The PDK used here is ASAP7 with modified .lib files: the timing, capacitance and power values were changed, while the .lef, .gds and wire RC files are unchanged. All results below are for the modified .lib, and differ from what the original PDK gives.

### config.mk
export PLATFORM = asap7
export DESIGN_NAME = bcd_time_scheduler_flat
export DESIGN_NICKNAME = d
export VERILOG_FILES = /design/src/rtl/bcd_time_scheduler_if.sv /design/src/rtl/bcd_time_scheduler.sv /design/src/flat_wrapper.sv
export SDC_FILE = /design/constraint.sdc
export NUM_CORES = 1
export LEC_CHECK = 0
export BUFFER_PORTS_ARGS = -buffer_cell BUFx2_ASAP7_75t_R
export CORE_AREA = 3 3 13.7 13.9
export CORNER = TC
export DETAILED_ROUTE_END_ITERATION = 6
export DIE_AREA = 0 0 16.7 16.9
export PLACE_DENSITY = 0.72
export REMOVE_ABC_BUFFERS = 1
export SETUP_SLACK_MARGIN = 15.0
export SLEW_MARGIN = 5
export SYNTH_ARGS = -nofsm -noshare
export SYNTH_HDL_FRONTEND = slang
export SYNTH_SLANG_ARGS = --single-unit
export TC_NLDM_LIB_FILES = /design/modified/asap7sc7p5t_AO_RVT_TT_nldm_211120.lib /design/modified/asap7sc7p5t_INVBUF_RVT_TT_nldm_220122.lib /design/modified/asap7sc7p5t_OA_RVT_TT_nldm_211120.lib /design/modified/asap7sc7p5t_SIMPLE_RVT_TT_nldm_211120.lib /design/modified/asap7sc7p5t_SEQ_RVT_TT_nldm_220123.lib
### constraint.sdc
# times in ps, capacitances in fF
create_clock -name clk -period 965 [get_ports clk]
set_input_delay 144.75 -clock clk [delete_from_list [all_inputs] [get_ports clk]]
set_output_delay 144.75 -clock clk [all_outputs]
set_load 10 [all_outputs]
### src/rtl/bcd_time_scheduler_if.sv
// Request/result bundle between the clock counters, the BCD time scheduler
// and the display driver.
interface bcd_time_scheduler_if;
    logic       start;
    logic [6:0] sec_in;
    logic [6:0] min_in;
    logic [6:0] hr_in;
    logic       busy;
    logic       done;
    logic [7:0] bcd_sec;
    logic [7:0] bcd_min;
    logic [7:0] bcd_hr;
    logic       err;

    modport master (
        output start, sec_in, min_in, hr_in,
        input  busy, done, bcd_sec, bcd_min, bcd_hr, err
    );

    modport slave (
        input  start, sec_in, min_in, hr_in,
        output busy, done, bcd_sec, bcd_min, bcd_hr, err
    );
endinterface

### src/rtl/bcd_time_scheduler.sv
// Shares one registered binary-to-BCD converter among seconds, minutes and hours,
// publishing all three BCD bytes together. Optional clamp/err: BCD_RANGE_CHECK_EN.
module bcd_time_scheduler #(
    parameter int CONV_LAT = 1
) (
    input  logic                   clk,
    input  logic                   rst,
    bcd_time_scheduler_if.slave    bus,
    output logic [6:0]             conv_data,
    input  logic [7:0]             conv_bcd
);
    localparam int CNT_W = (CONV_LAT > 1) ? $clog2(CONV_LAT) : 1;

    typedef enum logic [1:0] {IDLE, ISSUE, WAIT, CAPTURE} state_t;

    state_t             state_reg;
    logic [1:0]         chan_reg;
    logic [CNT_W-1:0]   wait_cnt_reg;
    logic [6:0]         conv_data_reg;
    logic               busy_reg;
    logic               done_reg;
    logic [7:0]         bcd_sec_reg;
    logic [7:0]         bcd_min_reg;
    logic [7:0]         bcd_hr_reg;
    logic [6:0]         snap_reg   [0:2];
    logic [7:0]         shadow_reg [0:2];

    logic [6:0]         field_in   [0:2];
    logic [6:0]         snap_next  [0:2];
    logic               accept;
    logic               publish;

    assign field_in[0] = bus.sec_in;
    assign field_in[1] = bus.min_in;
    assign field_in[2] = bus.hr_in;

    assign accept  = (state_reg == IDLE) && bus.start;
    assign publish = (state_reg == CAPTURE) && (chan_reg == 2'd2);

`ifdef BCD_RANGE_CHECK_EN
    logic [2:0] clamp_next;
    logic [2:0] clamp_reg;
    logic       err_reg;
`endif

    genvar gi;
    generate
        for (gi = 0; gi < 3; gi++) begin : g_snap
`ifdef BCD_RANGE_CHECK_EN
            assign clamp_next[gi] = (field_in[gi] > 7'd99);
            assign snap_next[gi]  = clamp_next[gi] ? 7'd99 : field_in[gi];
`else
            assign snap_next[gi]  = field_in[gi];
`endif
        end
    endgenerate

    always_ff @(posedge clk or posedge rst) begin
        if (rst) begin
            state_reg     <= IDLE;
            chan_reg      <= 2'd0;
            wait_cnt_reg  <= '0;
            conv_data_reg <= 7'd0;
            busy_reg      <= 1'b0;
            done_reg      <= 1'b0;
            bcd_sec_reg   <= 8'h00;
            bcd_min_reg   <= 8'h00;
            bcd_hr_reg    <= 8'h00;
            for (int i = 0; i < 3; i++) begin
                snap_reg[i]   <= 7'd0;
                shadow_reg[i] <= 8'h00;
            end
        end else begin
            done_reg <= 1'b0;
            case (state_reg)
                IDLE: begin
                    if (bus.start) begin
                        for (int i = 0; i < 3; i++) snap_reg[i] <= snap_next[i];
                        chan_reg  <= 2'd0;
                        busy_reg  <= 1'b1;
                        state_reg <= ISSUE;
                    end
                end
                ISSUE: begin
                    conv_data_reg <= snap_reg[chan_reg];
                    wait_cnt_reg  <= '0;
                    state_reg     <= WAIT;
                end
                WAIT: begin
                    if (wait_cnt_reg == CNT_W'(CONV_LAT - 1)) state_reg <= CAPTURE;
                    else wait_cnt_reg <= wait_cnt_reg + 1'b1;
                end
                CAPTURE: begin
                    shadow_reg[chan_reg] <= conv_bcd;
                    if (chan_reg == 2'd2) begin
                        // Hours come straight from the converter so all three publish together.
                        bcd_sec_reg <= shadow_reg[0];
                        bcd_min_reg <= shadow_reg[1];
                        bcd_hr_reg  <= conv_bcd;
                        done_reg    <= 1'b1;
                        busy_reg    <= 1'b0;
                        state_reg   <= IDLE;
                    end else begin
                        chan_reg  <= chan_reg + 2'd1;
                        state_reg <= ISSUE;
                    end
                end
                default: state_reg <= IDLE;
            endcase
        end
    end

`ifdef BCD_RANGE_CHECK_EN
    always_ff @(posedge clk or posedge rst) begin
        if (rst) begin
            clamp_reg <= 3'b000;
            err_reg   <= 1'b0;
        end else begin
            if (accept)  clamp_reg <= clamp_next;
            if (publish) err_reg   <= |clamp_reg;
        end
    end
    assign bus.err = err_reg;
`else
    assign bus.err = 1'b0;
`endif

    assign conv_data   = conv_data_reg;
    assign bus.busy    = busy_reg;
    assign bus.done    = done_reg;
    assign bus.bcd_sec = bcd_sec_reg;
    assign bus.bcd_min = bcd_min_reg;
    assign bus.bcd_hr  = bcd_hr_reg;
endmodule

### src/flat_wrapper.sv
// flat-port wrapper written by rule: the top's interface ports become plain ports
module bcd_time_scheduler_flat 
#(
    parameter int CONV_LAT = 1
)
  (clk, rst, conv_data, conv_bcd, bus_start, bus_sec_in, bus_min_in, bus_hr_in, bus_busy, bus_done, bus_bcd_sec, bus_bcd_min, bus_bcd_hr, bus_err);
  bcd_time_scheduler_if bus_i ();
  input  logic clk;
  input  logic rst;
  output logic [6:0] conv_data;
  input  logic [7:0] conv_bcd;
  input wire logic [$bits(bus_i.start)-1:0] bus_start;
  input wire logic [$bits(bus_i.sec_in)-1:0] bus_sec_in;
  input wire logic [$bits(bus_i.min_in)-1:0] bus_min_in;
  input wire logic [$bits(bus_i.hr_in)-1:0] bus_hr_in;
  output wire logic [$bits(bus_i.busy)-1:0] bus_busy;
  output wire logic [$bits(bus_i.done)-1:0] bus_done;
  output wire logic [$bits(bus_i.bcd_sec)-1:0] bus_bcd_sec;
  output wire logic [$bits(bus_i.bcd_min)-1:0] bus_bcd_min;
  output wire logic [$bits(bus_i.bcd_hr)-1:0] bus_bcd_hr;
  output wire logic [$bits(bus_i.err)-1:0] bus_err;
  assign bus_i.start = bus_start;
  assign bus_i.sec_in = bus_sec_in;
  assign bus_i.min_in = bus_min_in;
  assign bus_i.hr_in = bus_hr_in;
  assign bus_busy = bus_i.busy;
  assign bus_done = bus_i.done;
  assign bus_bcd_sec = bus_i.bcd_sec;
  assign bus_bcd_min = bus_i.bcd_min;
  assign bus_bcd_hr = bus_i.bcd_hr;
  assign bus_err = bus_i.err;
  bcd_time_scheduler #(.CONV_LAT(CONV_LAT)) u_core (.clk(clk), .rst(rst), .bus(bus_i), .conv_data(conv_data), .conv_bcd(conv_bcd));
endmodule
### asap7_excerpts/config.mk
# Excerpt of asap7/config.mk
# The design's config.mk overrides what is set with ?=.
export DONT_USE_CELLS          = *x1p*_ASAP7* *xp*_ASAP7*
export DONT_USE_CELLS          += SDF* ICG*
export IO_PLACER_H             ?= M4
export IO_PLACER_V             ?= M5
export PLACE_DENSITY ?= 0.60
export MIN_ROUTING_LAYER       ?= M2
export MIN_CLK_ROUTING_LAYER   ?= M4
export MAX_ROUTING_LAYER       ?= M7
### asap7_excerpts/tech.lef
# Excerpt of asap7/lef/asap7_tech_1x_201209.lef
LAYER M1
  TYPE ROUTING ;
  DIRECTION VERTICAL ;
  PITCH 0.036 ;
  WIDTH 0.018 ;
END M1
LAYER M2
  TYPE ROUTING ;
  DIRECTION HORIZONTAL ;
  WIDTH 0.018 ;
  PITCH 0.045 0.036 ;
END M2
LAYER M3
  TYPE ROUTING ;
  DIRECTION VERTICAL ;
  PITCH 0.036 ;
  WIDTH 0.018 ;
END M3
LAYER M4
  TYPE ROUTING ;
  DIRECTION HORIZONTAL ;
  PITCH 0.048 ;
  WIDTH 0.024 ;
END M4
LAYER M5
  TYPE ROUTING ;
  DIRECTION VERTICAL ;
  PITCH 0.048 ;
  WIDTH 0.024 ;
END M5
LAYER M6
  TYPE ROUTING ;
  DIRECTION HORIZONTAL ;
  PITCH 0.064 ;
  WIDTH 0.032 ;
END M6
LAYER M7
  TYPE ROUTING ;
  DIRECTION VERTICAL ;
  PITCH 0.064 ;
  WIDTH 0.032 ;
  TYPE ROUTING ;
  DIRECTION VERTICAL ;
END M7
# Excerpt of asap7/lef/asap7sc7p5t_28_R_1x_220121a.lef
SITE asap7sc7p5t
  CLASS CORE ;
  SIZE 0.054 BY 0.270 ;
END asap7sc7p5t
### asap7_excerpts/setRC.tcl
# Excerpt of asap7/setRC.tcl
# kohm/um and fF/um, for estimates until the routed wires are extracted.
set_layer_rc -layer M2 -resistance 4.62311E-02 -capacitance 1.84542E-01
set_layer_rc -layer M3 -resistance 3.63251E-02 -capacitance 1.53955E-01
set_layer_rc -layer M4 -resistance 2.03083E-02 -capacitance 1.89434E-01
set_layer_rc -layer M5 -resistance 1.93005E-02 -capacitance 1.71593E-01
set_layer_rc -layer M6 -resistance 1.18619E-02 -capacitance 1.76146E-01
set_layer_rc -layer M7 -resistance 1.25311E-02 -capacitance 1.47030E-01
set_wire_rc -signal -resistance 3.23151E-02 -capacitance 1.73323E-01
set_wire_rc -clock -resistance 5.13971E-02 -capacitance 1.44549E-01
### asap7_excerpts/modified/cells.lib
/* modified .lib (not the original values) */
/* An excerpt, not the whole library; the values are the modified ones that the flow read. It holds,
   for a selection of cell families, the type with the most total area after synthesis of the first
   run. It also covers part of the worst setup path after layout of the first run. Some of that
   path's arcs have their delay table, with only the index points near the path's slews and loads.
   Further tables are examples, with their first few index points only. Units and nominal
   conditions, the same in each file, are given once. Other cells, attributes and tables are
   omitted. */
/* /design/modified/asap7sc7p5t_AO_RVT_TT_nldm_211120.lib (modified) */
library (asap7sc7p5t_AO_RVT_TT_nldm_211120) {
  delay_model : table_lookup;
  capacitive_load_unit (1,ff);
  leakage_power_unit : "1pW";
  time_unit : "1ps";
  voltage_unit : "1V";
  input_threshold_pct_fall : 50;
  input_threshold_pct_rise : 50;
  nom_voltage : 0.7;
  output_threshold_pct_fall : 50;
  output_threshold_pct_rise : 50;
  slew_lower_threshold_pct_fall : 10;
  slew_lower_threshold_pct_rise : 10;
  slew_upper_threshold_pct_fall : 90;
  slew_upper_threshold_pct_rise : 90;
  lu_table_template (delay_template_7x7_x1) {
    variable_1 : input_net_transition;
    variable_2 : total_output_net_capacitance;
  }
  cell (AO21x1_ASAP7_75t_R) {
    area : 0.08748;
    leakage_power () {
      value : 171.08;
    }
    pin (Y) {
      direction : output;
      function : "(A1 * A2) + (B)";
      timing () {
        related_pin : "A1";
        timing_sense : positive_unate;
        timing_type : combinational;
        cell_rise (delay_template_7x7_x1) {
          index_1 ("5, 10, 20");
          index_2 ("0.72, 1.44, 2.88");
          values ( \
            "14.8091, 17.7157, 22.9974", \
            "15.7931, 18.6983, 23.9752", \
            "17.6006, 20.5089, 25.7965" \
          );
        }
      }
    }
    pin (A1) {
      direction : input;
      capacitance : 0.861839;
      rise_capacitance : 0.861839;
      fall_capacitance : 0.848592;
    }
    pin (A2) {
      direction : input;
      capacitance : 0.883531;
      rise_capacitance : 0.883531;
      fall_capacitance : 0.882895;
    }
    pin (B) {
      direction : input;
      capacitance : 0.884642;
      rise_capacitance : 0.874991;
      fall_capacitance : 0.884642;
    }
  }
}
/* /design/modified/asap7sc7p5t_INVBUF_RVT_TT_nldm_220122.lib (modified) */
library (asap7sc7p5t_INVBUF_RVT_TT_nldm_211120) {
  lu_table_template (delay_template_7x7_x1) {
    variable_1 : input_net_transition;
    variable_2 : total_output_net_capacitance;
  }
  cell (BUFx12f_ASAP7_75t_R) {
    area : 0.26244;
    leakage_power () {
      value : 1015;
    }
    pin (Y) {
      direction : output;
      function : "A";
      timing () {
        related_pin : "A";
        timing_sense : positive_unate;
        timing_type : combinational;
        cell_rise (delay_template_7x7_x1) {
          index_1 ("5, 10, 20");
          index_2 ("5.76, 11.52");
          values ( \
            "15.6418, 18.3085", \
            "17.4698, 20.1334", \
            "20.7998, 23.4506" \
          );
        }
      }
    }
    pin (A) {
      direction : input;
      capacitance : 3.04574;
      rise_capacitance : 3.04574;
      fall_capacitance : 3.04383;
    }
  }
  cell (INVx11_ASAP7_75t_R) {
    area : 0.18954;
    pin (Y) {
      direction : output;
      function : "!A";
      timing () {
        related_pin : "A";
        timing_sense : negative_unate;
        timing_type : combinational;
        cell_rise (delay_template_7x7_x1) {
          index_1 ("40, 80, 160");
          index_2 ("11.52, 23.04, 46.08, 92.16");
          values ( \
            "20.45, 27.7622, 38.9496, 58.3678", \
            "27.4776, 37.6182, 52.7078, 75.1697", \
            "36.8409, 51.0233, 71.5254, 102.555" \
          );
        }
      }
    }
    pin (A) {
      direction : input;
      capacitance : 6.58614;
      rise_capacitance : 6.58614;
      fall_capacitance : 6.57868;
    }
  }
  cell (INVx1_ASAP7_75t_R) {
    area : 0.04374;
    leakage_power () {
      value : 101.806;
    }
    pin (Y) {
      direction : output;
      function : "!A";
    }
    pin (A) {
      direction : input;
      capacitance : 0.644725;
      rise_capacitance : 0.644725;
      fall_capacitance : 0.644433;
    }
  }
  cell (INVx5_ASAP7_75t_R) {
    area : 0.10206;
    pin (Y) {
      direction : output;
      function : "!A";
      timing () {
        related_pin : "A";
        timing_sense : negative_unate;
        timing_type : combinational;
        cell_fall (delay_template_7x7_x1) {
          index_1 ("160, 320");
          index_2 ("2.88, 5.76, 11.52");
          values ( \
            "21.8121, 30.5092, 43.5399", \
            "27.3183, 39.2766, 57.3091" \
          );
        }
      }
    }
    pin (A) {
      direction : input;
      capacitance : 3.02379;
      rise_capacitance : 3.02323;
      fall_capacitance : 3.02379;
    }
  }
}
/* /design/modified/asap7sc7p5t_OA_RVT_TT_nldm_211120.lib (modified) */
library (asap7sc7p5t_OA_RVT_TT_nldm_211120) {
  lu_table_template (delay_template_7x7_x1) {
    variable_1 : input_net_transition;
    variable_2 : total_output_net_capacitance;
  }
  power_lut_template (power_template_7x7_x1) {
    variable_1 : input_transition_time;
    variable_2 : total_output_net_capacitance;
  }
  cell (OA21x2_ASAP7_75t_R) {
    area : 0.10206;
    leakage_power () {
      value : 232.947;
    }
    pin (Y) {
      direction : output;
      function : "(A1 * B) + (A2 * B)";
      timing () {
        related_pin : "A2";
        timing_sense : positive_unate;
        timing_type : combinational;
        cell_rise (delay_template_7x7_x1) {
          index_1 ("40, 80, 160");
          index_2 ("1.44, 2.88");
          values ( \
            "42.6411, 47.9025", \
            "52.5307, 57.8322", \
            "65.7976, 71.3941" \
          );
        }
      }
      internal_power () {
        related_pin : "B";
        when : "(!A1 * A2)";
        rise_power (power_template_7x7_x1) {
          index_1 ("5, 10");
          index_2 ("1.44, 2.88, 5.76");
          values ( \
            "0.11671, 0.12235, 0.128072", \
            "0.114222, 0.119692, 0.12556" \
          );
        }
      }
    }
    pin (A1) {
      direction : input;
      capacitance : 0.732183;
      rise_capacitance : 0.722231;
      fall_capacitance : 0.732183;
    }
    pin (A2) {
      direction : input;
      capacitance : 0.772056;
      rise_capacitance : 0.77078;
      fall_capacitance : 0.772056;
    }
    pin (B) {
      direction : input;
      capacitance : 0.755903;
      rise_capacitance : 0.755903;
      fall_capacitance : 0.745947;
    }
  }
}
/* /design/modified/asap7sc7p5t_SIMPLE_RVT_TT_nldm_211120.lib (modified) */
library (asap7sc7p5t_SIMPLE_RVT_TT_nldm_211120) {
  lu_table_template (delay_template_7x7_x1) {
    variable_1 : input_net_transition;
    variable_2 : total_output_net_capacitance;
  }
  power_lut_template (power_template_7x7_x1) {
    variable_1 : input_transition_time;
    variable_2 : total_output_net_capacitance;
  }
  cell (AND2x4_ASAP7_75t_R) {
    area : 0.1458;
    leakage_power () {
      value : 371.471;
    }
    pin (Y) {
      direction : output;
      function : "(A * B)";
      timing () {
        related_pin : "A";
        timing_sense : positive_unate;
        timing_type : combinational;
        cell_rise (delay_template_7x7_x1) {
          index_1 ("5, 10");
          index_2 ("2.88, 5.76, 11.52");
          values ( \
            "16.5832, 19.7092, 25.1694", \
            "17.637, 20.7692, 26.2294" \
          );
        }
      }
    }
    pin (A) {
      direction : input;
      capacitance : 1.23761;
      rise_capacitance : 1.23761;
      fall_capacitance : 1.21017;
    }
    pin (B) {
      direction : input;
      capacitance : 1.19356;
      rise_capacitance : 1.19239;
      fall_capacitance : 1.19356;
    }
  }
  cell (NAND2x1_ASAP7_75t_R) {
    area : 0.08748;
    leakage_power () {
      value : 124.993;
    }
    pin (Y) {
      direction : output;
      function : "(!A) + (!B)";
      timing () {
        related_pin : "A";
        timing_sense : negative_unate;
        timing_type : combinational;
        cell_rise (delay_template_7x7_x1) {
          index_1 ("5, 10");
          index_2 ("0.72, 1.44");
          values ( \
            "10.6884, 13.7415", \
            "12.4553, 15.6086" \
          );
        }
      }
      internal_power () {
        related_pin : "B";
        rise_power (power_template_7x7_x1) {
          index_1 ("5, 10, 20");
          index_2 ("0.72, 1.44, 2.88");
          values ( \
            "0.12991, 0.135077, 0.139263", \
            "0.124799, 0.128848, 0.133531", \
            "0.119743, 0.122824, 0.12749" \
          );
        }
      }
    }
    pin (A) {
      direction : input;
      capacitance : 1.22783;
      rise_capacitance : 1.22783;
      fall_capacitance : 1.18292;
    }
    pin (B) {
      direction : input;
      capacitance : 1.22801;
      rise_capacitance : 1.22617;
      fall_capacitance : 1.22801;
    }
  }
  cell (NOR2x1_ASAP7_75t_R) {
    area : 0.08748;
    leakage_power () {
      value : 121.453;
    }
    pin (Y) {
      direction : output;
      function : "(!A * !B)";
      timing () {
        related_pin : "A";
        timing_sense : negative_unate;
        timing_type : combinational;
        cell_rise (delay_template_7x7_x1) {
          index_1 ("5, 10");
          index_2 ("0.72, 1.44");
          values ( \
            "13.2945, 17.3134", \
            "15.4483, 19.4989" \
          );
        }
      }
    }
    pin (A) {
      direction : input;
      capacitance : 1.54209;
      rise_capacitance : 1.48416;
      fall_capacitance : 1.54209;
    }
    pin (B) {
      direction : input;
      capacitance : 1.56646;
      rise_capacitance : 1.56646;
      fall_capacitance : 1.56265;
    }
  }
  cell (OR2x2_ASAP7_75t_R) {
    area : 0.08748;
    leakage_power () {
      value : 304.878;
    }
    pin (Y) {
      direction : output;
      function : "(A) + (B)";
    }
    pin (A) {
      direction : input;
      capacitance : 0.689135;
      rise_capacitance : 0.673823;
      fall_capacitance : 0.689135;
    }
    pin (B) {
      direction : input;
      capacitance : 0.708239;
      rise_capacitance : 0.708239;
      fall_capacitance : 0.7066;
    }
  }
  cell (OR4x1_ASAP7_75t_R) {
    area : 0.10206;
    pin (Y) {
      direction : output;
      function : "(A) + (B) + (C) + (D)";
      timing () {
        related_pin : "B";
        timing_sense : positive_unate;
        timing_type : combinational;
        cell_fall (delay_template_7x7_x1) {
          index_1 ("20, 40");
          index_2 ("5.76, 11.52, 23.04, 46.08");
          values ( \
            "56.2817, 75.0045, 110.855, 181.83", \
            "60.704, 79.3849, 115.211, 186.212" \
          );
        }
      }
    }
    pin (A) {
      direction : input;
      capacitance : 0.810798;
      rise_capacitance : 0.810798;
      fall_capacitance : 0.805797;
    }
    pin (B) {
      direction : input;
      capacitance : 0.750523;
      rise_capacitance : 0.735861;
      fall_capacitance : 0.750523;
    }
    pin (C) {
      direction : input;
      capacitance : 0.744977;
      rise_capacitance : 0.730359;
      fall_capacitance : 0.744977;
    }
    pin (D) {
      direction : input;
      capacitance : 0.771436;
      rise_capacitance : 0.754517;
      fall_capacitance : 0.771436;
    }
  }
  cell (TIEHIx1_ASAP7_75t_R) {
    area : 0.04374;
    leakage_power () {
      value : 1.17496;
    }
    pin (H) {
      direction : output;
      function : "1";
    }
  }
  cell (XOR2x2_ASAP7_75t_R) {
    area : 0.16038;
    leakage_power () {
      value : 521.663;
    }
    pin (Y) {
      direction : output;
      function : "(A * !B) + (!A * B)";
      timing () {
        related_pin : "A";
        timing_sense : positive_unate;
        timing_type : combinational;
        when : "!B";
        cell_rise (delay_template_7x7_x1) {
          index_1 ("5, 10");
          index_2 ("1.44, 2.88, 5.76");
          values ( \
            "33.8201, 39.5558, 49.3859", \
            "35.5912, 41.323, 51.1529" \
          );
        }
      }
    }
    pin (A) {
      direction : input;
      capacitance : 1.04055;
      rise_capacitance : 0.948236;
      fall_capacitance : 1.04055;
    }
    pin (B) {
      direction : input;
      capacitance : 1.0984;
      rise_capacitance : 1.0984;
      fall_capacitance : 1.0897;
    }
  }
}
/* /design/modified/asap7sc7p5t_SEQ_RVT_TT_nldm_220123.lib (modified) */
library (asap7sc7p5t_SEQ_RVT_TT_nldm_220123) {
  lu_table_template (delay_template_7x7) {
    variable_1 : input_net_transition;
    variable_2 : total_output_net_capacitance;
  }
  power_lut_template (passive_power_template_7x1) {
    variable_1 : input_transition_time;
  }
  cell (DFFASRHQNx1_ASAP7_75t_R) {
    area : 0.37908;
    leakage_power () {
      value : 403.977;
    }
    pin (QN) {
      direction : output;
      function : "IQN";
      timing () {
        related_pin : "CLK";
        timing_sense : non_unate;
        timing_type : rising_edge;
        cell_rise (delay_template_7x7) {
          index_1 ("20, 40, 80");
          index_2 ("11.52, 23.04, 46.08");
          values ( \
            "99.8163, 141.996, 226.025", \
            "104.926, 147.25, 231", \
            "112.212, 154.508, 238.424" \
          );
        }
      }
    }
    pin (CLK) {
      direction : input;
      capacitance : 0.685091;
      rise_capacitance : 0.685091;
      fall_capacitance : 0.682422;
      internal_power () {
        when : "(!D * !RESETN * !SETN * !QN)";
        rise_power (passive_power_template_7x1) {
          index_1 ("5, 10");
          values ( \
            "0.242983, 0.240338" \
          );
        }
      }
    }
    pin (D) {
      direction : input;
      capacitance : 0.831285;
      rise_capacitance : 0.831285;
      fall_capacitance : 0.826957;
    }
    pin (RESETN) {
      direction : input;
      capacitance : 1.09489;
      rise_capacitance : 1.09489;
      fall_capacitance : 1.09124;
    }
    pin (SETN) {
      direction : input;
      capacitance : 1.59759;
      rise_capacitance : 1.59432;
      fall_capacitance : 1.59759;
    }
    ff (IQN,IQNN) {
      clear : "!SETN";
      clocked_on : "CLK";
      next_state : "!D";
      preset : "!RESETN";
    }
  }
}
Results with the modified .lib:
== Use of the excerpt's cells after synthesis of the first run ==
{| class="wikitable"
|+ Cells by type
! cell !! number !! area of all instances (um2)
|-
| DFFASRHQNx1 || 74 || 28.052
|-
| OA21x2 || 62 || 6.328
|-
| NAND2x1 || 54 || 4.724
|-
| INVx1 || 44 || 1.925
|-
| BUFx12f || 5 || 1.312
|-
| AO21x1 || 9 || 0.787
|-
| OR2x2 || 8 || 0.700
|-
| OR4x1 || 4 || 0.408
|-
| AND2x4 || 2 || 0.292
|-
| INVx11 || 1 || 0.190
|-
| NOR2x1 || 2 || 0.175
|-
| XOR2x2 || 1 || 0.160
|-
| INVx5 || 1 || 0.102
|-
| TIEHIx1 || 1 || 0.044
|-
| types not in the excerpt (10) || 41 || 4.695
|-
| all cells || 309 || 49.893
|}

== Slew, load and delay along the final worst setup path of the first run ==
Extracted parasitics: loads include the wires, and delays are computed at the effective capacitance, not at the whole load.

* Path type: flip-flop to flip-flop
* Launch clock arrival: 70.4 ps

{| class="wikitable"
|+ Arc by arc
! cell !! pins !! edge in and out !! input wire delay (ps) !! input slew (ps) !! fanout !! output load (fF) !! arc delay (ps)
|-
| DFFASRHQNx1 || CLK->QN || rise->rise || 0.0 || 31.2 || 19 || 23.53 || 145.0
|-
| INVx5 || A->Y || rise->fall || 3.0 || 207.1 || 3 || 2.81 || 23.1
|-
| OR4x1 || B->Y || fall->fall || 0.3 || 34.4 || 9 || 15.01 || 87.8
|-
| INVx11 || A->Y || fall->rise || 1.9 || 110.8 || 42 || 45.36 || 55.1
|-
| OA21x2 || A2->Y || rise->rise || 9.2 || 86.5 || 1 || 0.97 || 51.9
|}

* Arrival time: 447.7 ps
* Required time: 1018.1 ps
* Slack: 570.4 ps

Results with the modified .lib:
==> qor.txt, run 1 <==
top cell family by delay on the critical path - flip-flops
share of flip-flops with an asynchronous set or reset - 100%
total CTS buffers - 9
Yosys top cell area share - 56.2%
PostCTS Resize Cnt - 0
Synth Register Bits - 74
CTS tree - built
wire length per cell - 1.87 um
Tmin final - 395 ps
unrepaired setup endpoints after global routing - false
worst path arrival time - 448 ps
max reg flops - 21
Distinct cells, synth - 24
power per cell area - 8120 nW/um^2
final setup fails - 0
status - completed
die width - 16.7 um
crit path cell chain - INVx5, OR4x1, INVx11, OA21x2
cell taking the most area after synthesis - DFFASRHQNx1
wl on M2 - 337 um
Max Cap Viol - 0
Worst setup EP type - flop
first-pass GRT wire length - 1520 um
DP HPWL - 723 um
Initial Util - 44.5%
top cells by count, synth - DFFASRHQNx1 (74), OA21x2 (62), NAND2x1 (54)
final WL - 975 um
P&R area growth vs syn - 19.2%
Final #Nets - 471
Syn. warnings - 1
Fillers - 591
top-count cell post-synth - DFFASRHQNx1
Inst Count DP - 506
Final Max Tran Viols - 0
global-route usage over all layers - 4.18%
slowest CP cell - DFFASRHQNx1
Fin Setup TNS - 0 ps
clock sinks - 74
fraction of layout cells with a size suffix above 1 - 38.7%
Mapped Area - 49.9 sq um
slowest stage delay, CP - 145 ps
syn_area_per_cell - 0.161 sq um
Post-synth top flop - DFFASRHQNx1
Worst-Margin Slew - 221 ps
core area - 112 sq um
CTS H-Tree Depth - 3
fmax - 2530 MHz
initial DRC count - 68
Setup CP Type - reg -> reg
static leakage - 52.3 nW
crit share post-route - 40.9%
Routability Congestion - 0.566
Seq/Total Area, Yosys - 56.2%
worst path bufs/invs - 2
CTS clk-pin slew, worst paths - 31 ps
Vias/cell - 5.94
CTS Buffer Depth - 2
pin count of the biggest net entering global routing - 45
largest cells by area after synthesis - DFFASRHQNx1 (56%), OA21x2 (13%), NAND2x1 (9.5%)
root buf cell - BUFx4
worst skew pair latency - 71 ps
Vias - 3,099
number of remaining DRC errors - 0
IO Count - 66
HP Class - reg -> reg
Rel. slew slack - 31.0%
Port Buffer Count - 64
Final ANT Viol Nets - 0
Syn Inst Count - 309
Ant. Diodes - 0
# rows - 39
final hold vios - 0
die span in y - 16.9 um
vias in the first global route - 2,977
Non-Filler Instances - 522
hold_buf cts - 0
gr ovfl total - 0
clk_skew - 5.52 ps
Post-CTS Setup Inserts - 0
CP max FO - 42
Worst Path Required - 1018 ps
Setup crit start kind - flop
Die Area - 282 sq um
maximum vdd ir drop - 0.00290 V
WL M4 - 94 um
M3 wire length - 444 um
DR pass1 iterations - 4
## logic make-up (layout without fill, tap and decap cells)
family | Yosys count | in the layout | share of synthesized area [%]
flip-flops | 74 | 74 | 56.2
AO/OA/AOI/OAI | 95 | 95 | 20.3
XOR/XNOR | 1 | 1 | 0.321
AND/OR/NAND/NOR | 72 | 72 | 13.1
other | 2 | 75 | 0.175
buffers and inverters | 65 | 127 | 9.91
## cell type report
| class | count | area, sq um | share of cell area [%] |
|---|---|---|---|
| tie | 75 | 3.28 | 5.51 |
| inverter | 46 | 2.25 | 3.77 |
| clock buffer | 10 | 1.04 | 1.74 |
| sequential | 74 | 28.1 | 47.2 |
| tap | 78 | 2.27 | 3.82 |
| timing repair buffer | 65 | 4.75 | 7.99 |
| multi-input combinational | 168 | 16.8 | 28.3 |
| clock inverter | 6 | 1.04 | 1.74 |
## placed cells by master, fill, tap and decap left out
cell type	count
AND2x4	2
AND3x1	1
AO21x1	9
BUFx2	64
BUFx3	1
BUFx4	9
BUFx4f	1
CKINVDCx5p33	2
DFFASRHQNx1	74
INVx1	43
INVx11	1
INVx3	2
INVx5	3
INVx6	1
NAND2x1	54
NAND2x2	1
NOR2x1	2
OA211x2	7
OA21x2	62
OA22x2	7
OAI21x1	10
OR2x2	8
OR4x1	4
TIEHIx1	74
TIELOx1	1
XOR2x2	1
## final timing paths
kind / slack [ps] / from / to / cells after the start
worst max register to register: 570 / u_core.chan_reg[0] / u_core.bus.bcd_min[4] / 4
worst min register to register: 61 / u_core.bus.busy / u_core.bus.busy / 1
max in group asynchronous: 689 / rst / u_core.snap_reg[8] / 3
worst max-delay path: 570 / u_core.chan_reg[0] / u_core.bus.bcd_min[4] / 4
min in group asynchronous: 102 / rst / u_core.snap_reg[3] / 2
worst min-delay path: 61 / u_core.bus.busy / u_core.bus.busy / 1
## worst reg2reg max path: stages, from the launching register on
cell,delay [ps]
DFFASRHQNx1,145
INVx5,26
OR4x1,88
INVx11,57
OA21x2,61
## power by group
group / leakage (nW) / switching [mW] / internal, mW
Sequential: 19.4 / 0.0400 / 0.145
Clock: 3.03 / 0.0453 / 0.0147
Combinational: 29.9 / 0.170 / 0.0685
Total: 52.3 / 0.255 / 0.228
## metal layers
metal	part of all wire, %	vias up	global-route usage (%)
M2	35	1705	7.91
M7	0	-	0
M4	9.6	74	2.03
M1	-	1166	-
M5	10	0	3.05
M6	0	0	0
M3	46	154	7.69
## per-stage QoR
stage / hold slack (ps) / worst slack (ps) / utilization [%] / power, mW / cell area [sq um]
after global routing: 63.4 / 558 / 53.1 / 0.501 / 59.5
after detailed placement: 62.4 / 580 / 51.3 / 0.428 / 57.4
after CTS: 61.0 / 577 / 53.1 / 0.488 / 59.5
after floorplan: 59.5 / 488 / - / 0.390 / 50.4
final: 60.8 / 570 / 53.1 / 0.483 / 59.5
after global placement: 61.4 / 584 / 51.3 / 0.425 / 57.4
No activity file was read; power rests on OpenSTA's default activity.
==> run 2, diff against run 1 <==
--- a/config.mk
+++ b/config.mk
@@ -10,7 +10,7 @@
 export CORNER = TC
 export DETAILED_ROUTE_END_ITERATION = 6
 export DIE_AREA = 0 0 16.7 16.9
-export PLACE_DENSITY = 0.72
+export PLACE_DENSITY = 0.75
 export REMOVE_ABC_BUFFERS = 1
 export SETUP_SLACK_MARGIN = 15.0
 export SLEW_MARGIN = 5
==> constraint.sdc (replaced) <==
# times in ps, capacitances in fF
create_clock -name clk -period 330 [get_ports clk]
set_input_delay 49.5 -clock clk [delete_from_list [all_inputs] [get_ports clk]]
set_output_delay 49.5 -clock clk [all_outputs]
set_load 10 [all_outputs]
Results with the modified .lib:
==> run 2 against run 1 <==
Cell area is 1.3% higher; first-iteration DRC count is 21% lower; register-to-register slack worse by 530 ps; combinational power grew to 3.1 times the previous value; maximum frequency is 37% higher; sequential share of layout area is 0.58 points lower; wire length is 1.6% higher; critical path depth is 1 lower; cell count is 2.3% higher; power grew to 2.9 times the previous value.
==> qor.txt, run 2 (synthesized netlist as in run 1, its figures left out) <==
Final ANT Viol Nets - 0
Post-CTS Setup Inserts - 0
most frequent cells in the layout - DFFASRHQNx1 (74), TIEHIx1 (74), BUFx2 (64), OA21x2 (62), NAND2x1 (54)
CTS Buffer Depth - 2
Vias/cell - 5.97
Critical R2R Capture - u_core.bus.bcd_min[2]
final WL - 991 um
Final Max Tran Viols - 0
WL M4 - 90 um
Fillers - 602
wl on M2 - 347 um
die width - 16.7 um
total CTS buffers - 9
fmax - 3480 MHz
crit share post-route - 87.1%
gr ovfl total - 0
Post-DP Area - 58.6 sq um
worst skew pair latency - 71 ps
DP HPWL - 767 um
worst path arrival time - 340 ps
status - completed
Worst-Margin Slew - 147 ps
Routability Congestion - 0.541
Rel. slew slack - 53.9%
Final Instance Area - 60.2 sq um
first-pass GRT wire length - 1540 um
unrepaired setup endpoints after global routing - false
Final Core Density - 53.8%
clock sinks - 74
core area - 112 sq um
vias in the first global route - 3,018
pin count of the biggest net entering global routing - 43
Reg2Reg Launch Point - u_core.state_reg[1]
Tmin final - 287 ps
die span in y - 16.9 um
global-route usage over all layers - 4.28%
FF-to-FF path depth - 3
final hold vios - 0
Vias - 3,190
Die Area - 282 sq um
HP Class - in -> async
Initial Util - 44.5%
Worst Setup EP - u_core.bus.bcd_min[2]
power per cell area - 23,600 nW/um^2
Worst Setup SP - u_core.state_reg[1]
maximum vdd ir drop - 0.00723 V
Worst setup EP type - flop
Setup crit start kind - flop
clk_skew - 5.27 ps
final setup fails - 0
CTS clk-pin slew, worst paths - 31 ps
Worst Path Required - 382 ps
wire length per cell - 1.86 um
fraction of layout cells with a size suffix above 1 - 40.4%
Setup CP Type - reg -> reg
R2R Setup Slk - 43 ps
Final #Nets - 483
# rows - 39
Ant. Diodes - 0
P&R area growth vs syn - 20.7%
CTS tree - built
root buf cell - BUFx4
sequential cell area - 28.1 sq um
Max Cap Viol - 0
max reg flops - 21
CP max FO - 42
hold_buf cts - 0
number of remaining DRC errors - 0
DR pass1 iterations - 4
Port Buffer Count - 64
PostCTS Resize Cnt - 0
multi-input logic area - 16.8 sq um
M3 wire length - 456 um
CTS H-Tree Depth - 3
initial DRC count - 54
static leakage - 54.6 nW
IO Count - 66
==> run 2: cell types whose count changed in the layout (fill, tap and decap cells not counted), sizes merged <==
cell     delta
BUF        +13
INV         +1
CKINVDC     -2
==> run 2: metrics by stage <==
step	std cells	hold slack [ps]	TNS (ps)	power (mW)	setup WS [ps]
6_report	534	4.77	0	1.42	42.6
3_5_place_dp	518	62.4	0	1.27	59.0
3_3_place_gp	518	61.7	0	1.26	61.3
5_1_grt	534	4.35	0	1.47	41.0
2_1_floorplan	363	59.5	-4265	1.14	-51.7
4_1_cts	534	7.17	0	1.43	52.1
==> run 2: worst min path at each step <==
stage,startpoint,end,slack (ps),cells after the start
3_3_place_gp,u_core.bus.busy,u_core.bus.busy,62,1
6_report,rst,u_core.bus.bcd_min[5],5,2
2_1_floorplan,u_core.bus.busy,u_core.bus.busy,60,1
4_1_cts,bus_sec_in[6],u_core.snap_reg[20],7,2
3_5_place_dp,u_core.bus.busy,u_core.bus.busy,62,1
5_1_grt,rst,u_core.bus.bcd_min[5],4,2
==> run 2: area by class of cell <==
class	instances	area share, %
sequential	74	46.6
multi-input combinational	168	27.9
clock buffer	11	1.91
timing repair buffer	77	9.92
inverter	46	3.73
clock inverter	5	0.726
tap	78	3.78
tie	75	5.45
==> run 2: worst max-delay path: stages, from the launching register on <==
cell and delay (ps):
DFFASRHQNx1 89, OR4x1 71, INVx11 36, OA21x2 52
==> run 2: layer usage <==
| layer | vias up | track usage, % |
|---|---|---|
| M7 | - | 0 |
| M2 | 1763 | 8.19 |
| M1 | 1190 | - |
| M5 | 2 | 3.31 |
| M4 | 70 | 1.75 |
| M3 | 165 | 7.92 |
| M6 | 0 | 0 |
==> run 2: report_power, final <==
part | total [mW] | internal [mW] | switching, mW
registers | 0.520 | 0.425 | 0.0952
logic | 0.734 | 0.209 | 0.525
clock network | 0.167 | 0.0426 | 0.124
total | 1.42 | 0.676 | 0.744
==> run 3, diff against run 2 <==
--- a/config.mk
+++ b/config.mk
@@ -10,7 +10,7 @@
 export CORNER = TC
 export DETAILED_ROUTE_END_ITERATION = 6
 export DIE_AREA = 0 0 16.7 16.9
-export PLACE_DENSITY = 0.75
+export PLACE_DENSITY = 0.72
 export REMOVE_ABC_BUFFERS = 1
 export SETUP_SLACK_MARGIN = 15.0
 export SLEW_MARGIN = 5
==> constraint.sdc (replaced) <==
# times in ps, capacitances in fF
create_clock -name clk -period 270 [get_ports clk]
set_input_delay 40.5 -clock clk [delete_from_list [all_inputs] [get_ports clk]]
set_output_delay 40.5 -clock clk [all_outputs]
set_load 10 [all_outputs]
Results with the modified .lib:
==> run 3 against run 2 <==
Clock-buffer cell count grew 3; setup slack lost 25 ps; clock skew shrank 1.3 ps; critical path depth grew 3; wire length grew 8.8%; combinational power grew 29%; via count grew 6.1%; register-to-register slack lost 25 ps.
==> qor.txt, run 3 (synthesized netlist as in run 1, its figures left out) <==
Final Max Tran Viols - 0
CTS clk-pin slew, worst paths - 29 ps
Rel. slew slack - 70.0%
R2R Setup Slk - 18 ps
Worst setup EP type - flop
Worst-Margin Slew - 96.0 ps
crit path cell chain - INVx5, OR4x2, BUFx6f, BUFx12f, OR2x2, OA21x2
WL M4 - 106 um
slowest stage delay, CP - 78 ps
status - completed
sequential cell area - 28.1 sq um
CTS H-Tree Depth - 3
global-route usage over all layers - 4.52%
Die Area - 282 sq um
DR pass1 iterations - 4
Final Core Density - 56.7%
Switch Pwr - 0.922 mW
final setup fails - 0
vias in the first global route - 3,068
slowest CP cell - DFFASRHQNx1
Setup crit start kind - flop
Setup CP Type - reg -> reg
pin count of the biggest net entering global routing - 33
core area - 112 sq um
die span in y - 16.9 um
power per cell area - 27,900 nW/um^2
CP max FO - 8
Cell Int Power - 0.850 mW
P&R area growth vs syn - 27.4%
Final ANT Viol Nets - 0
initial DRC count - 56
final hold vios - 0
M3 wire length - 516 um
gr ovfl total - 0
most common cell after layout, fill and taps aside - BUFx2
crit share post-route - 93.5%
Ant. Diodes - 0
die width - 16.7 um
Worst Setup EP - u_core.bus.bcd_hr[1]
wire length per cell - 1.89 um
maximum vdd ir drop - 0.00855 V
HP Class - in -> async
wl on M2 - 371 um
multi-input logic area - 16.8 sq um
Critical R2R Capture - u_core.bus.bcd_hr[1]
Initial Util - 44.5%
fmax - 3960 MHz
Final #Nets - 518
static leakage - 61.5 nW
CTS tree - built
Reg2Reg Launch Point - u_core.chan_reg[0]
worst path bufs/invs - 3
total CTS buffers - 9
Worst Path Required - 334 ps
Routability Congestion - 0.544
Max Cap Viol - 0
worst skew pair latency - 69 ps
final WL - 1080 um
Fin Hold WS - 1.81 ps
Fillers - 604
clock sinks - 74
sequential power share - 35.5%
first-pass GRT wire length - 1620 um
most frequent cells in the layout - BUFx2 (88), DFFASRHQNx1 (74), TIEHIx1 (74), OA21x2 (62), NAND2x1 (54)
fraction of layout cells with a size suffix above 1 - 45.0%
top cell family by delay on the critical path - flip-flops
worst path arrival time - 317 ps
Gate power share - 53.3%
IO Count - 66
Sw Ratio - 52.0%
max reg flops - 21
# rows - 39
number of remaining DRC errors - 0
FF-to-FF path depth - 6
Port Buffer Count - 64
Vias - 3,385
unrepaired setup endpoints after global routing - true
root buf cell - BUFx4
Tmin final - 252 ps
clk_skew - 4.00 ps
stages on the worst setup path - 6
clock share of power - 11.3%
CTS Buffer Depth - 2
Vias/cell - 5.95
Worst Setup SP - u_core.chan_reg[0]
DP HPWL - 751 um
==> run 3: metrics by stage <==
stage / power (mW) / TNS [ps] / instances / area (sq um) / setup WS [ps]
final: 1.77 / 0 / 569 / 63.6 / 17.5
after global routing: 1.83 / 0 / 569 / 63.6 / 11.9
after CTS: 1.76 / 0 / 546 / 61.5 / 13.9
after detailed placement: 1.56 / 0 / 519 / 59.0 / 8.59
after global placement: 1.54 / 0 / 519 / 59.0 / 13.3
after floorplan: 1.39 / -11608 / 363 / 50.4 / -103
==> run 3: layout make-up <==
cell class,count,area share [%]
clock inverter,2,0.229
tie,75,5.16
multi-input combinational,168,26.5
timing repair inverter,4,0.551
clock buffer,14,2.23
inverter,46,3.56
timing repair buffer,108,14.1
sequential,74,44.1
tap,78,3.58
==> run 3: repair_timing <==
item | 4_1_cts | 5_1_grt
cloned | 2 | 3
hold endpoints to repair | 21 | 12
hold buffers | 9 | 12
pin swaps | 1 | 2
endpoints found under the setup margin | 32 | 55
setup buffers | 0 | 8
gates resized for setup | 8 | 4
==> run 3: power by group through the flow <==
| stage | Clock, mW | Combinational, mW | Sequential [mW] |
|---|---|---|---|
| 2_1_floorplan | 0 | 0.736 | 0.658 |
| 3_3_place_gp | 0 | 0.907 | 0.637 |
| 3_5_place_dp | 0 | 0.916 | 0.640 |
| 4_1_cts | 0.201 | 0.928 | 0.630 |
| 5_1_grt | 0.211 | 0.986 | 0.638 |
| 6_report | 0.200 | 0.944 | 0.628 |
==> run 3: worst min-delay path by stage <==
stage	endpoint	slack [ps]	cells after the start
floorplan	u_core.bus.busy	60	1
global placement	u_core.bus.busy	62	1
detailed placement	u_core.bus.busy	63	1
CTS	u_core.snap_reg[0]	0.01	2
global route	u_core.snap_reg[15]	0.2	2
finish	u_core.bus.busy	2	3
==> run 3: worst min-delay path: cells and delay by family <==
family / cells / cell delay [ps]
buf+inv: 3 / 64
==> run 3: layer usage <==
metal  share of wire (%)  global-route usage, %
M3                    48                   8.35
M4                   9.8                   1.81
M5                   7.7                   3.15
M7                     0                      0
M2                    34                   8.99
M6                     0                      0
